## src/rtl/speck_round_step.sv

```systemverilog
`default_nettype none
// ============================================================================
// Module      : speck_round_step
// Description : One SPECK128/128 iteration. Performs a single round of the
//               SPECK round function on a 2*WORD-bit block together with one
//               key-schedule expansion step, behind a start/finished
//               handshake. A controller either chains several instances or
//               reuses one instance, feeding data_out/key_out back into
//               data_in/key_in with round_ctr = 0, 1, 2, ...
//
//               Round : x' = (ROR(x,ALPHA) + y) ^ k ; y' = ROL(y,BETA) ^ x'
//               Key   : l' = (ROR(l,ALPHA) + k) ^ i ; k' = ROL(k,BETA) ^ l'
//               Both paths use the same latched (pre-update) k.
//
// Ports       : clk            rising-edge clock
//               rst_n          asynchronous active-low reset
//               signal_start   one-cycle start pulse, samples all operands
//               data_in        block {x,y}
//               key_in         key state {k,l}, k is the round key
//               round_ctr      round index XORed in by the key step
//               data_out       {x',y'} round result
//               key_out        {k',l'} next key state
//               finished       results valid (sticky until next start)
//               state_response debug view of the FSM state
//
// Revision    : 1.0 - initial release
// ============================================================================
module speck_round_step #(
    parameter int WORD  = 64,
    parameter int ALPHA = 8,
    parameter int BETA  = 3
) (
    input  logic                clk,
    input  logic                rst_n,
    input  logic                signal_start,
    input  logic [2*WORD-1:0]   data_in,
    input  logic [2*WORD-1:0]   key_in,
    input  logic [WORD-1:0]     round_ctr,
    output logic [2*WORD-1:0]   data_out,
    output logic [2*WORD-1:0]   key_out,
    output logic                finished,
    output logic [3:0]          state_response
);

    // ------------------------------------------------------------------------
    // State encoding (exposed on state_response)
    // ------------------------------------------------------------------------
    localparam logic [3:0] c_IDLE = 4'd0;
    localparam logic [3:0] c_LOAD = 4'd1;
    localparam logic [3:0] c_ADD  = 4'd2;
    localparam logic [3:0] c_XOR  = 4'd3;
    localparam logic [3:0] c_DONE = 4'd4;

    // ------------------------------------------------------------------------
    // Rotation helpers (fixed amounts, pure wiring)
    // ------------------------------------------------------------------------
    function automatic logic [WORD-1:0] f_ror(input logic [WORD-1:0] v);
        return (v >> ALPHA) | (v << (WORD - ALPHA));
    endfunction

    function automatic logic [WORD-1:0] f_rol(input logic [WORD-1:0] v);
        return (v << BETA) | (v >> (WORD - BETA));
    endfunction

    // ------------------------------------------------------------------------
    // Registers
    // ------------------------------------------------------------------------
    logic [3:0]        r_state;
    // Operands latched at the accepting start edge
    logic [WORD-1:0]   r_x;
    logic [WORD-1:0]   r_y;
    logic [WORD-1:0]   r_k;
    logic [WORD-1:0]   r_l;
    logic [WORD-1:0]   r_ctr;
    // Rotation stage
    logic [WORD-1:0]   r_ror_x;
    logic [WORD-1:0]   r_rol_y;
    logic [WORD-1:0]   r_ror_l;
    logic [WORD-1:0]   r_rol_k;
    // Addition stage
    logic [WORD-1:0]   r_sum_x;
    logic [WORD-1:0]   r_sum_l;
    // Results
    logic [2*WORD-1:0] r_data_out;
    logic [2*WORD-1:0] r_key_out;
    logic              r_finished;

    // ------------------------------------------------------------------------
    // Next-state values
    // ------------------------------------------------------------------------
    logic [3:0]        w_state_d;
    logic [WORD-1:0]   w_x_d;
    logic [WORD-1:0]   w_y_d;
    logic [WORD-1:0]   w_k_d;
    logic [WORD-1:0]   w_l_d;
    logic [WORD-1:0]   w_ctr_d;
    logic [WORD-1:0]   w_ror_x_d;
    logic [WORD-1:0]   w_rol_y_d;
    logic [WORD-1:0]   w_ror_l_d;
    logic [WORD-1:0]   w_rol_k_d;
    logic [WORD-1:0]   w_sum_x_d;
    logic [WORD-1:0]   w_sum_l_d;
    logic [2*WORD-1:0] w_data_out_d;
    logic [2*WORD-1:0] w_key_out_d;
    logic              w_finished_d;

    // Final XOR stage. x' must be formed before y', and l' before k',
    // because the second word of each pair folds in the first.
    logic [WORD-1:0]   w_x_new;
    logic [WORD-1:0]   w_y_new;
    logic [WORD-1:0]   w_l_new;
    logic [WORD-1:0]   w_k_new;

    assign w_x_new = r_sum_x ^ r_k;
    assign w_y_new = r_rol_y ^ w_x_new;
    assign w_l_new = r_sum_l ^ r_ctr;
    assign w_k_new = r_rol_k ^ w_l_new;

    // ------------------------------------------------------------------------
    // Datapath and FSM next-state logic
    // ------------------------------------------------------------------------
    always_comb begin
        w_state_d    = r_state;
        w_x_d        = r_x;
        w_y_d        = r_y;
        w_k_d        = r_k;
        w_l_d        = r_l;
        w_ctr_d      = r_ctr;
        w_ror_x_d    = r_ror_x;
        w_rol_y_d    = r_rol_y;
        w_ror_l_d    = r_ror_l;
        w_rol_k_d    = r_rol_k;
        w_sum_x_d    = r_sum_x;
        w_sum_l_d    = r_sum_l;
        w_data_out_d = r_data_out;
        w_key_out_d  = r_key_out;
        w_finished_d = r_finished;

        case (r_state)
            // IDLE and DONE accept a start identically; DONE additionally
            // keeps presenting the previous result until the new one lands.
            c_IDLE, c_DONE: begin
                if (signal_start) begin
                    w_x_d        = data_in[2*WORD-1:WORD];
                    w_y_d        = data_in[WORD-1:0];
                    w_k_d        = key_in[2*WORD-1:WORD];
                    w_l_d        = key_in[WORD-1:0];
                    w_ctr_d      = round_ctr;
                    w_finished_d = 1'b0;
                    w_state_d    = c_LOAD;
                end
            end

            c_LOAD: begin
                w_ror_x_d = f_ror(r_x);
                w_rol_y_d = f_rol(r_y);
                w_ror_l_d = f_ror(r_l);
                w_rol_k_d = f_rol(r_k);
                w_state_d = c_ADD;
            end

            // Sums wrap modulo 2^WORD; the carry out is simply dropped.
            c_ADD: begin
                w_sum_x_d = r_ror_x + r_y;
                w_sum_l_d = r_ror_l + r_k;
                w_state_d = c_XOR;
            end

            c_XOR: begin
                w_data_out_d = {w_x_new, w_y_new};
                w_key_out_d  = {w_k_new, w_l_new};
                w_finished_d = 1'b1;
                w_state_d    = c_DONE;
            end

            default: begin
                w_state_d = c_IDLE;
            end
        endcase
    end

    // ------------------------------------------------------------------------
    // State registers
    // ------------------------------------------------------------------------
    always_ff @(posedge clk or negedge rst_n) begin
        if (!rst_n) begin
            r_state    <= c_IDLE;
            r_x        <= '0;
            r_y        <= '0;
            r_k        <= '0;
            r_l        <= '0;
            r_ctr      <= '0;
            r_ror_x    <= '0;
            r_rol_y    <= '0;
            r_ror_l    <= '0;
            r_rol_k    <= '0;
            r_sum_x    <= '0;
            r_sum_l    <= '0;
            r_data_out <= '0;
            r_key_out  <= '0;
            r_finished <= 1'b0;
        end else begin
            r_state    <= w_state_d;
            r_x        <= w_x_d;
            r_y        <= w_y_d;
            r_k        <= w_k_d;
            r_l        <= w_l_d;
            r_ctr      <= w_ctr_d;
            r_ror_x    <= w_ror_x_d;
            r_rol_y    <= w_rol_y_d;
            r_ror_l    <= w_ror_l_d;
            r_rol_k    <= w_rol_k_d;
            r_sum_x    <= w_sum_x_d;
            r_sum_l    <= w_sum_l_d;
            r_data_out <= w_data_out_d;
            r_key_out  <= w_key_out_d;
            r_finished <= w_finished_d;
        end
    end

    // ------------------------------------------------------------------------
    // Outputs (all driven straight from registers)
    // ------------------------------------------------------------------------
    assign data_out       = r_data_out;
    assign key_out        = r_key_out;
    assign finished       = r_finished;
    assign state_response = r_state;

endmodule
`default_nettype wire

```

## config.mk

```make
export PLATFORM = asap7
export DESIGN_NAME = speck_round_step
export DESIGN_NICKNAME = d
export VERILOG_FILES = /design/src/rtl/speck_round_step.sv
export SDC_FILE = /design/constraint.sdc
export NUM_CORES = 2
export LEC_CHECK = 0
export BUFFER_PORTS_ARGS = -buffer_cell BUFx2_ASAP7_75t_R
export CORE_UTILIZATION = 30
export CORNER = BC
export CTS_BUF_LIST = BUFx2_ASAP7_75t_R BUFx4_ASAP7_75t_R BUFx8_ASAP7_75t_R
export CTS_CLUSTER_DIAMETER = 10
export CTS_CLUSTER_SIZE = 25
export DETAILED_ROUTE_END_ITERATION = 10
export PLACE_DENSITY = 0.6
export SKIP_CTS_REPAIR_TIMING = 1
export SLEW_MARGIN = 40
export SYNTH_ARGS = -nofsm -noshare
export SYNTH_HDL_FRONTEND = slang
export SYNTH_SLANG_ARGS = --single-unit
```

## constraint.sdc

```tcl
# times in ps, capacitances in fF
create_clock -name clk -period 290 [get_ports clk]
set_input_delay 58 -clock clk [delete_from_list [all_inputs] [get_ports clk]]
set_output_delay 58 -clock clk [all_outputs]
set_load 1 [all_outputs]
```

## asap7_excerpts/config.mk

```make
# Excerpt of asap7/config.mk
# A value set with ?= is a default, which the design's own settings replace.
export DONT_USE_CELLS          = *x1p*_ASAP7* *xp*_ASAP7*
export DONT_USE_CELLS          += SDF* ICG*
export PLACE_DENSITY ?= 0.60
export MIN_ROUTING_LAYER       ?= M2
export MIN_CLK_ROUTING_LAYER   ?= M4
export MAX_ROUTING_LAYER       ?= M7
```

## asap7_excerpts/tech.lef

```lef
# Excerpt of asap7/lef/asap7_tech_1x_201209.lef
LAYER M1
  TYPE ROUTING ;
  DIRECTION VERTICAL ;
  PITCH 0.036 ;
  WIDTH 0.018 ;
END M1
LAYER M2
  TYPE ROUTING ;
  DIRECTION HORIZONTAL ;
  WIDTH 0.018 ;
  PITCH 0.045 0.036 ;
END M2
LAYER M3
  TYPE ROUTING ;
  DIRECTION VERTICAL ;
  PITCH 0.036 ;
  WIDTH 0.018 ;
END M3
LAYER M4
  TYPE ROUTING ;
  DIRECTION HORIZONTAL ;
  PITCH 0.048 ;
  WIDTH 0.024 ;
END M4
LAYER M5
  TYPE ROUTING ;
  DIRECTION VERTICAL ;
  PITCH 0.048 ;
  WIDTH 0.024 ;
END M5
LAYER M6
  TYPE ROUTING ;
  DIRECTION HORIZONTAL ;
  PITCH 0.064 ;
  WIDTH 0.032 ;
END M6
LAYER M7
  TYPE ROUTING ;
  DIRECTION VERTICAL ;
  PITCH 0.064 ;
  WIDTH 0.032 ;
  TYPE ROUTING ;
  DIRECTION VERTICAL ;
END M7
# Excerpt of asap7/lef/asap7sc7p5t_28_R_1x_220121a.lef
SITE asap7sc7p5t
  CLASS CORE ;
  SIZE 0.054 BY 0.270 ;
END asap7sc7p5t
```

## asap7_excerpts/setRC.tcl

```tcl
# Excerpt of asap7/setRC.tcl
# Resistance in kohm and capacitance in fF, per um of wire. Final timing uses extracted values instead.
set_layer_rc -layer M2 -resistance 4.62311E-02 -capacitance 1.84542E-01
set_layer_rc -layer M3 -resistance 3.63251E-02 -capacitance 1.53955E-01
set_layer_rc -layer M4 -resistance 2.03083E-02 -capacitance 1.89434E-01
set_layer_rc -layer M5 -resistance 1.93005E-02 -capacitance 1.71593E-01
set_layer_rc -layer M6 -resistance 1.18619E-02 -capacitance 1.76146E-01
set_layer_rc -layer M7 -resistance 1.25311E-02 -capacitance 1.47030E-01
set_wire_rc -signal -resistance 3.23151E-02 -capacitance 1.73323E-01
set_wire_rc -clock -resistance 5.13971E-02 -capacitance 1.44549E-01
```

## asap7_excerpts/cells.lib

```liberty
/* An excerpt, not the whole library; the values are those that the flow read. Cells: for some kinds
   of gate, the type with the most instances after synthesis. Some cells of the worst setup path
   after layout are included. Delay tables are given for some arcs of that path. Where several
   tables fit an arc's edges, the slowest sets its delay; tables that set no delay on this path are
   left out. All files have the units and conditions of the first. Everything else is left out. */
/* asap7/lib/NLDM/asap7sc7p5t_AO_RVT_FF_nldm_211120.lib.gz */
library (asap7sc7p5t_AO_RVT_FF_nldm_211120) {
  delay_model : table_lookup;
  capacitive_load_unit (1,ff);
  leakage_power_unit : "1pW";
  time_unit : "1ps";
  voltage_unit : "1V";
  nom_temperature : 0;
  nom_voltage : 0.77;
  operating_conditions (PVT_0P77V_0C) {
    process : 1;
    temperature : 0;
    voltage : 0.77;
  }
  cell (AO21x1_ASAP7_75t_R) {
    area : 0.08748;
    leakage_power () {
      value : 82.0151;
    }
    pin (Y) {
      direction : output;
      function : "(A1 * A2) + (B)";
    }
    pin (A1) {
      direction : input;
      capacitance : 0.620008;
      rise_capacitance : 0.620008;
      fall_capacitance : 0.611597;
    }
    pin (A2) {
      direction : input;
      capacitance : 0.634173;
      rise_capacitance : 0.634173;
      fall_capacitance : 0.634001;
    }
    pin (B) {
      direction : input;
      capacitance : 0.634463;
      rise_capacitance : 0.626818;
      fall_capacitance : 0.634463;
    }
  }
}
/* asap7/lib/NLDM/asap7sc7p5t_OA_RVT_FF_nldm_211120.lib.gz */
library (asap7sc7p5t_OA_RVT_FF_nldm_211120) {
  lu_table_template (delay_template_7x7_x1) {
    variable_1 : input_net_transition;
    variable_2 : total_output_net_capacitance;
  }
  cell (OA21x2_ASAP7_75t_R) {
    area : 0.10206;
    leakage_power () {
      value : 118.393;
    }
    pin (Y) {
      direction : output;
      function : "(A1 * B) + (A2 * B)";
      timing () {
        related_pin : "A2";
        timing_sense : positive_unate;
        timing_type : combinational;
        cell_fall (delay_template_7x7_x1) {
          index_1 ("5, 10, 20, 40, 80, 160, 320");
          index_2 ("1.44, 2.88, 5.76, 11.52, 23.04, 46.08, 92.16");
          values ( \
            "16.8908, 19.3758, 23.4994, 30.7403, 44.3639, 71.1847, 124.669", \
            "18.2879, 20.7219, 24.8418, 32.0861, 45.7278, 72.5619, 126.048", \
            "21.2878, 23.7336, 27.8441, 35.063, 48.6815, 75.5031, 128.989", \
            "25.9783, 28.526, 32.736, 40.0696, 53.6931, 80.4713, 133.941", \
            "32.7493, 35.4234, 39.6951, 47.078, 60.8561, 87.7316, 141.215", \
            "42.1868, 45.1017, 49.6483, 57.189, 70.8879, 97.8209, 151.503", \
            "55.9443, 59.1944, 64.178, 72.1613, 86.1501, 112.922, 166.247" \
          );
        }
      }
    }
    pin (A1) {
      direction : input;
      capacitance : 0.618357;
      rise_capacitance : 0.61012;
      fall_capacitance : 0.618357;
    }
    pin (A2) {
      direction : input;
      capacitance : 0.64849;
      rise_capacitance : 0.64849;
      fall_capacitance : 0.648421;
    }
    pin (B) {
      direction : input;
      capacitance : 0.636321;
      rise_capacitance : 0.636321;
      fall_capacitance : 0.629252;
    }
  }
}
/* asap7/lib/NLDM/asap7sc7p5t_SIMPLE_RVT_FF_nldm_211120.lib.gz */
library (asap7sc7p5t_SIMPLE_RVT_FF_nldm_250407) {
  lu_table_template (delay_template_7x7) {
    variable_1 : input_net_transition;
    variable_2 : total_output_net_capacitance;
  }
  cell (MAJx2_ASAP7_75t_R) {
    area : 0.13122;
    pin (Y) {
      direction : output;
      function : "(A * B) + (A * C) + (B * C)";
      timing () {
        related_pin : "C";
        timing_sense : positive_unate;
        timing_type : combinational;
        when : "(!A * B)";
        cell_fall (delay_template_7x7) {
          index_1 ("5, 10, 20, 40, 80, 160, 320");
          index_2 ("1.44, 2.88, 5.76, 11.52, 23.04, 46.08, 92.16");
          values ( \
            "19.4787, 22.0238, 26.22, 33.548, 47.25, 74.1126, 127.639", \
            "20.8327, 23.3755, 27.5774, 34.9111, 48.6112, 75.4806, 129.027", \
            "23.2751, 25.8125, 30.0167, 37.3536, 51.0621, 77.9285, 131.46", \
            "27.2151, 29.8201, 34.1, 41.498, 55.2253, 82.0925, 135.631", \
            "32.8908, 35.6421, 40.0452, 47.5941, 61.4261, 88.3516, 141.877", \
            "41.1653, 44.1324, 48.7748, 56.5461, 70.5465, 97.4658, 151.056", \
            "53.8078, 57.1327, 62.2559, 70.4565, 84.713, 111.675, 165.274" \
          );
        }
      }
    }
    pin (A) {
      direction : input;
      capacitance : 0.660089;
      rise_capacitance : 0.660089;
      fall_capacitance : 0.659783;
    }
    pin (B) {
      direction : input;
      capacitance : 1.2507;
      rise_capacitance : 1.23965;
      fall_capacitance : 1.2507;
    }
    pin (C) {
      direction : input;
      capacitance : 1.07706;
      rise_capacitance : 1.07451;
      fall_capacitance : 1.07706;
    }
  }
  cell (NAND2x1_ASAP7_75t_R) {
    area : 0.08748;
    cell_leakage_power : 73.0228;
    leakage_power () {
      value : 73.0228;
    }
    pin (Y) {
      direction : output;
      function : "(!A) + (!B)";
    }
    pin (A) {
      direction : input;
      capacitance : 1.07898;
      rise_capacitance : 1.07898;
      fall_capacitance : 1.04531;
    }
    pin (B) {
      direction : input;
      capacitance : 1.08055;
      rise_capacitance : 1.07894;
      fall_capacitance : 1.08055;
    }
  }
}
/* asap7/lib/NLDM/asap7sc7p5t_SEQ_RVT_FF_nldm_220123.lib */
library (asap7sc7p5t_SEQ_RVT_FF_nldm_220123) {
  cell (DFFASRHQNx1_ASAP7_75t_R) {
    area : 0.37908;
    leakage_power () {
      value : 190.671;
    }
    pin (QN) {
      direction : output;
      function : "IQN";
    }
    pin (CLK) {
      direction : input;
      capacitance : 0.503152;
      rise_capacitance : 0.503152;
      fall_capacitance : 0.502958;
    }
    pin (D) {
      direction : input;
      capacitance : 0.623429;
      rise_capacitance : 0.623429;
      fall_capacitance : 0.620511;
    }
    pin (RESETN) {
      direction : input;
      capacitance : 0.802909;
      rise_capacitance : 0.802909;
      fall_capacitance : 0.800303;
    }
    pin (SETN) {
      direction : input;
      capacitance : 1.16446;
      rise_capacitance : 1.16211;
      fall_capacitance : 1.16446;
    }
    ff (IQN,IQNN) {
      clear : "!SETN";
      clocked_on : "CLK";
      next_state : "!D";
      preset : "!RESETN";
    }
  }
}
```

# Use of the excerpt's cells after synthesis
[synth_cell_usage]
columns = ["cell", "count", "total_area_um2"]
rows = [
  ["DFFASRHQNx1", 964, 365.433],
  ["OA21x2", 443, 45.213],
  ["NAND2x1", 431, 37.704],
  ["AO21x1", 413, 36.129],
  ["MAJx2", 81, 10.629],
  ["types not in the excerpt (41)", 2925, 300.027],
  ["total", 5257, 795.135],
]

# Worst setup path after layout, arc by arc
# Extracted parasitics: loads include the wires, and delays are computed at the effective capacitance, not at the whole load.
[layout_path_start]
path_kind = "register to register"
launch_clock_arrival_ps = 85.0
[layout_path_arcs]
columns = ["cell", "pins", "edge_in_out", "input_wire_delay_ps", "input_slew_ps", "fanout", "load_cap_fF", "cell_delay_ps"]
rows = [
  ["DFFASRHQNx1", "CLK->QN", "rise->fall", 0.0, 18.7, 2, 1.84, 46.1],
  ["INVx1", "A->Y", "fall->rise", 0.1, 21.7, 2, 2.90, 16.5],
  ["FAx1", "A->CON", "rise->fall", 0.2, 22.1, 2, 2.59, 22.4],
  ["MAJx2", "C->Y", "fall->fall", 0.2, 34.3, 1, 0.79, 24.9],
  ["AO21x1", "B->Y", "fall->fall", 0.1, 7.7, 2, 2.25, 19.8],
  ["AOI21x1", "A2->Y", "fall->rise", 0.3, 14.9, 6, 7.48, 26.1],
  ["AOI211x1", "A2->Y", "rise->fall", 3.0, 51.3, 3, 2.85, 33.3],
  ["OA21x2", "A1->Y", "fall->fall", 0.3, 42.1, 4, 4.52, 28.6],
  ["OA21x2", "A1->Y", "fall->fall", 1.1, 17.7, 2, 1.57, 19.9],
  ["OA21x2", "A2->Y", "fall->fall", 0.2, 8.5, 3, 3.27, 20.6],
  ["OR4x1", "D->Y", "fall->fall", 0.7, 13.3, 1, 0.66, 26.5],
  ["OA211x2", "C->Y", "fall->fall", 0.1, 10.2, 1, 0.68, 27.2],
]
[layout_capture]
arrival_time_ps = 403.2
required_ps = 367.4
setup_slack_ps = -35.8

==> results.sh <==
export IMPL_path_clk_slew_ps=22
export IMPL_drtAntennaViolNets=0
export IMPL_htreeDepth=3
export IMPL_slew_violations=0
export IMPL_vias=58609
export IMPL_grt_max_degree=86
export IMPL_critPathLaunchType="register"
export IMPL_critPathKind="reg2reg"
export IMPL_overflow=0
export IMPL_worstHoldPathType="in2reg"
export IMPL_irDropWorstVdd_uv=10200
export IMPL_yosys_warnings=1
export IMPL_clock_latency_ps=87
export IMPL_layout_commonest_cell="BUFx2"
export IMPL_initialDrtViolationCount=1243
export IMPL_drc=0
export IMPL_std_cell_rows=190
export IMPL_nNetsFinal=8043
export IMPL_tightest_slew_ps=190
export IMPL_synth_distinct_cells=46
export IMPL_numPortBuffers=582
export IMPL_fin_total_pwr_w=0.0423
export IMPL_rsz0062_at_grt="true"
export IMPL_num_io_pins=584
export IMPL_vias_per_cell=7.02
export IMPL_die_x_um=53.5
export IMPL_netlist_area_um2=795
export IMPL_holdWs_ps=5.77
export IMPL_synth_ff_latch_count=964
export IMPL_violations="setup timing"
export IMPL_cp_max_fo=6
export IMPL_chipHeight_um=53.5
export IMPL_first_pass_iters=4
export IMPL_hold_violations=0
export IMPL_fp_dieArea_um2=2860
export IMPL_clockBufferDepth=3
export IMPL_cap_violations=0
export IMPL_syn_inst=5257
export IMPL_yosysSeqAreaShare_pct=46.0
export IMPL_status="finished, violations left"
export IMPL_track_usage_pct=9.48
export IMPL_cts_root_buf="BUFx8"
export IMPL_skew_ps=10.0
export IMPL_critPathArrivalTime_ps=403
export IMPL_setup_viol=63
export IMPL_end_kind="register"
export IMPL_grt_pass1_vias=49050
export IMPL_fmax_mhz=3070
export IMPL_area_delta_synth_final_pct=25.3
export IMPL_initial_utilization_pct=30.2
export IMPL_finalCritPeriodShare_pct=112
export IMPL_num_antenna_cells=0
export IMPL_powerDensity_nw_per_um2=42400
export IMPL_drive_above_1_share_pct=46.1
export IMPL_min_period_ps=326
export IMPL_relSlewSlack_pct=40.7
export IMPL_leakage_nw=534
export IMPL_setup_ws_ps=-35.8
export IMPL_routedWlPerCell_um=2.81
export IMPL_cts_tree="built"
export IMPL_cts_sinks=964
export IMPL_synth_top_flop_cell="DFFASRHQNx1"
export IMPL_final_cell_mix="BUFx2 (1273), DFFASRHQNx1 (964), TIEHIx1 (964), OA21x2 (443), NAND2x1 (429)"
export IMPL_syn_area_per_cell_um2=0.151
export IMPL_required_ps=367
export IMPL_drt_total_wl_mm=23.4
export IMPL_synthArstFlopShare_pct=100
export IMPL_grt_pass1_wl_mm=32.6
export IMPL_gp_congestion=0.588
export IMPL_hpwl_mm=18.7
export IMPL_coreArea_um2=2640
export IMPL_cts_buffers=71
-- report_power, final --
part	internal [W]	leakage, nW	switching, W	total, W
clock	0.00140	18.7	0.00222	0.00362
combinational	0.0146	400	0.0126	0.0272
sequential	0.00903	115	0.00238	0.0114
-- logic make-up after synthesis --
group / count (synthesis) / synth area share (%)
and+or+nand+nor: 1598 / 18.0
AOI/OAI and AO/OA: 1441 / 19.6
DFF: 964 / 46.0
buffers and inverters: 669 / 4.95
xor gates and xnor gates: 500 / 10.1
adders and majority gates: 83 / 1.39
other: 2 / 0.0110
-- Yosys cell counts, drive strengths merged, types with 85 or more instances --
master | n | share of area [%]
DFFASRHQN | 964 | 46
OA21 | 443 | 5.7
NAND2 | 431 | 4.7
AO21 | 415 | 4.6
AND2 | 412 | 4.5
NOR2 | 369 | 4.1
INV | 344 | 1.9
AOI21 | 337 | 4.9
BUF | 325 | 3.1
XOR2 | 292 | 5.9
XNOR2 | 208 | 4.2
OR2 | 162 | 1.8
AND4 | 85 | 1.1
-- worst paths after layout --
kind | endpoint | slack [ps] | start | depth (start not counted)
max | r_sum_l[60] | -36 | r_ror_l[1] | 11
min | r_ctr[0] | 6 | round_ctr[0] | 4
max reg2reg | r_sum_l[60] | -36 | r_ror_l[1] | 11
min reg2reg | key_out[49] | 39 | key_out[49] | 1
max in group asynchronous | r_ror_x[62] | 169 | rst_n | 5
min in group asynchronous | key_out[10] | 16 | rst_n | 4
-- routing by layer --
layer  vias to the layer above  share of wire (%)  global-route usage (%)  wire length, um
M1                       21200                  -                       -                -
M2                       33644                 40                    23.3             9470
M3                        3247                 48                    18.5            11300
M4                         518                7.6                    1.85             1780
M5                           0                3.8                    2.88              894
M6                           0                  0                       0                0
M7                           -                  0                       0                0
-- worst max-delay path, stage by stage, from the launching register on --
cell,delay [ps]
DFFASRHQNx1,46
INVx1,16
FAx1,22
MAJx2,25
AO21x1,20
AOI21x1,26
AOI211x1,33
OA21x2,29
OA21x2,20
OA21x2,21
OR4x1,27
OA211x2,27
-- per-stage QoR --
| stage | setup slack (ps) | std cells | TNS (ps) | utilization, % | area, um2 |
|---|---|---|---|---|---|
| 3_3_place_gp | -27.2 | 7487 | -561 | 34.7 | 915 |
| 3_5_place_dp | -26.4 | 7487 | -631 | 34.7 | 915 |
| 4_1_cts | -34.5 | 7616 | -1065 | 35.7 | 942 |
| 6_report | -35.8 | 8346 | -853 | 37.8 | 996 |
| 5_1_grt | -41.0 | 8346 | -1225 | 37.8 | 996 |
| 2_1_floorplan | -19.2 | 6220 | -216 | - | 837 |
-- final cells by class --
class	count	area (um2)
multi-input combinational	3622	391
tie	965	42.2
tap	572	16.7
clock inverter	56	14.1
clock buffer	73	12.8
fill	12692	1640
timing repair buffer	1750	139
inverter	344	15.1
sequential	964	365
Note: power is estimated with default switching activity, not from simulation.
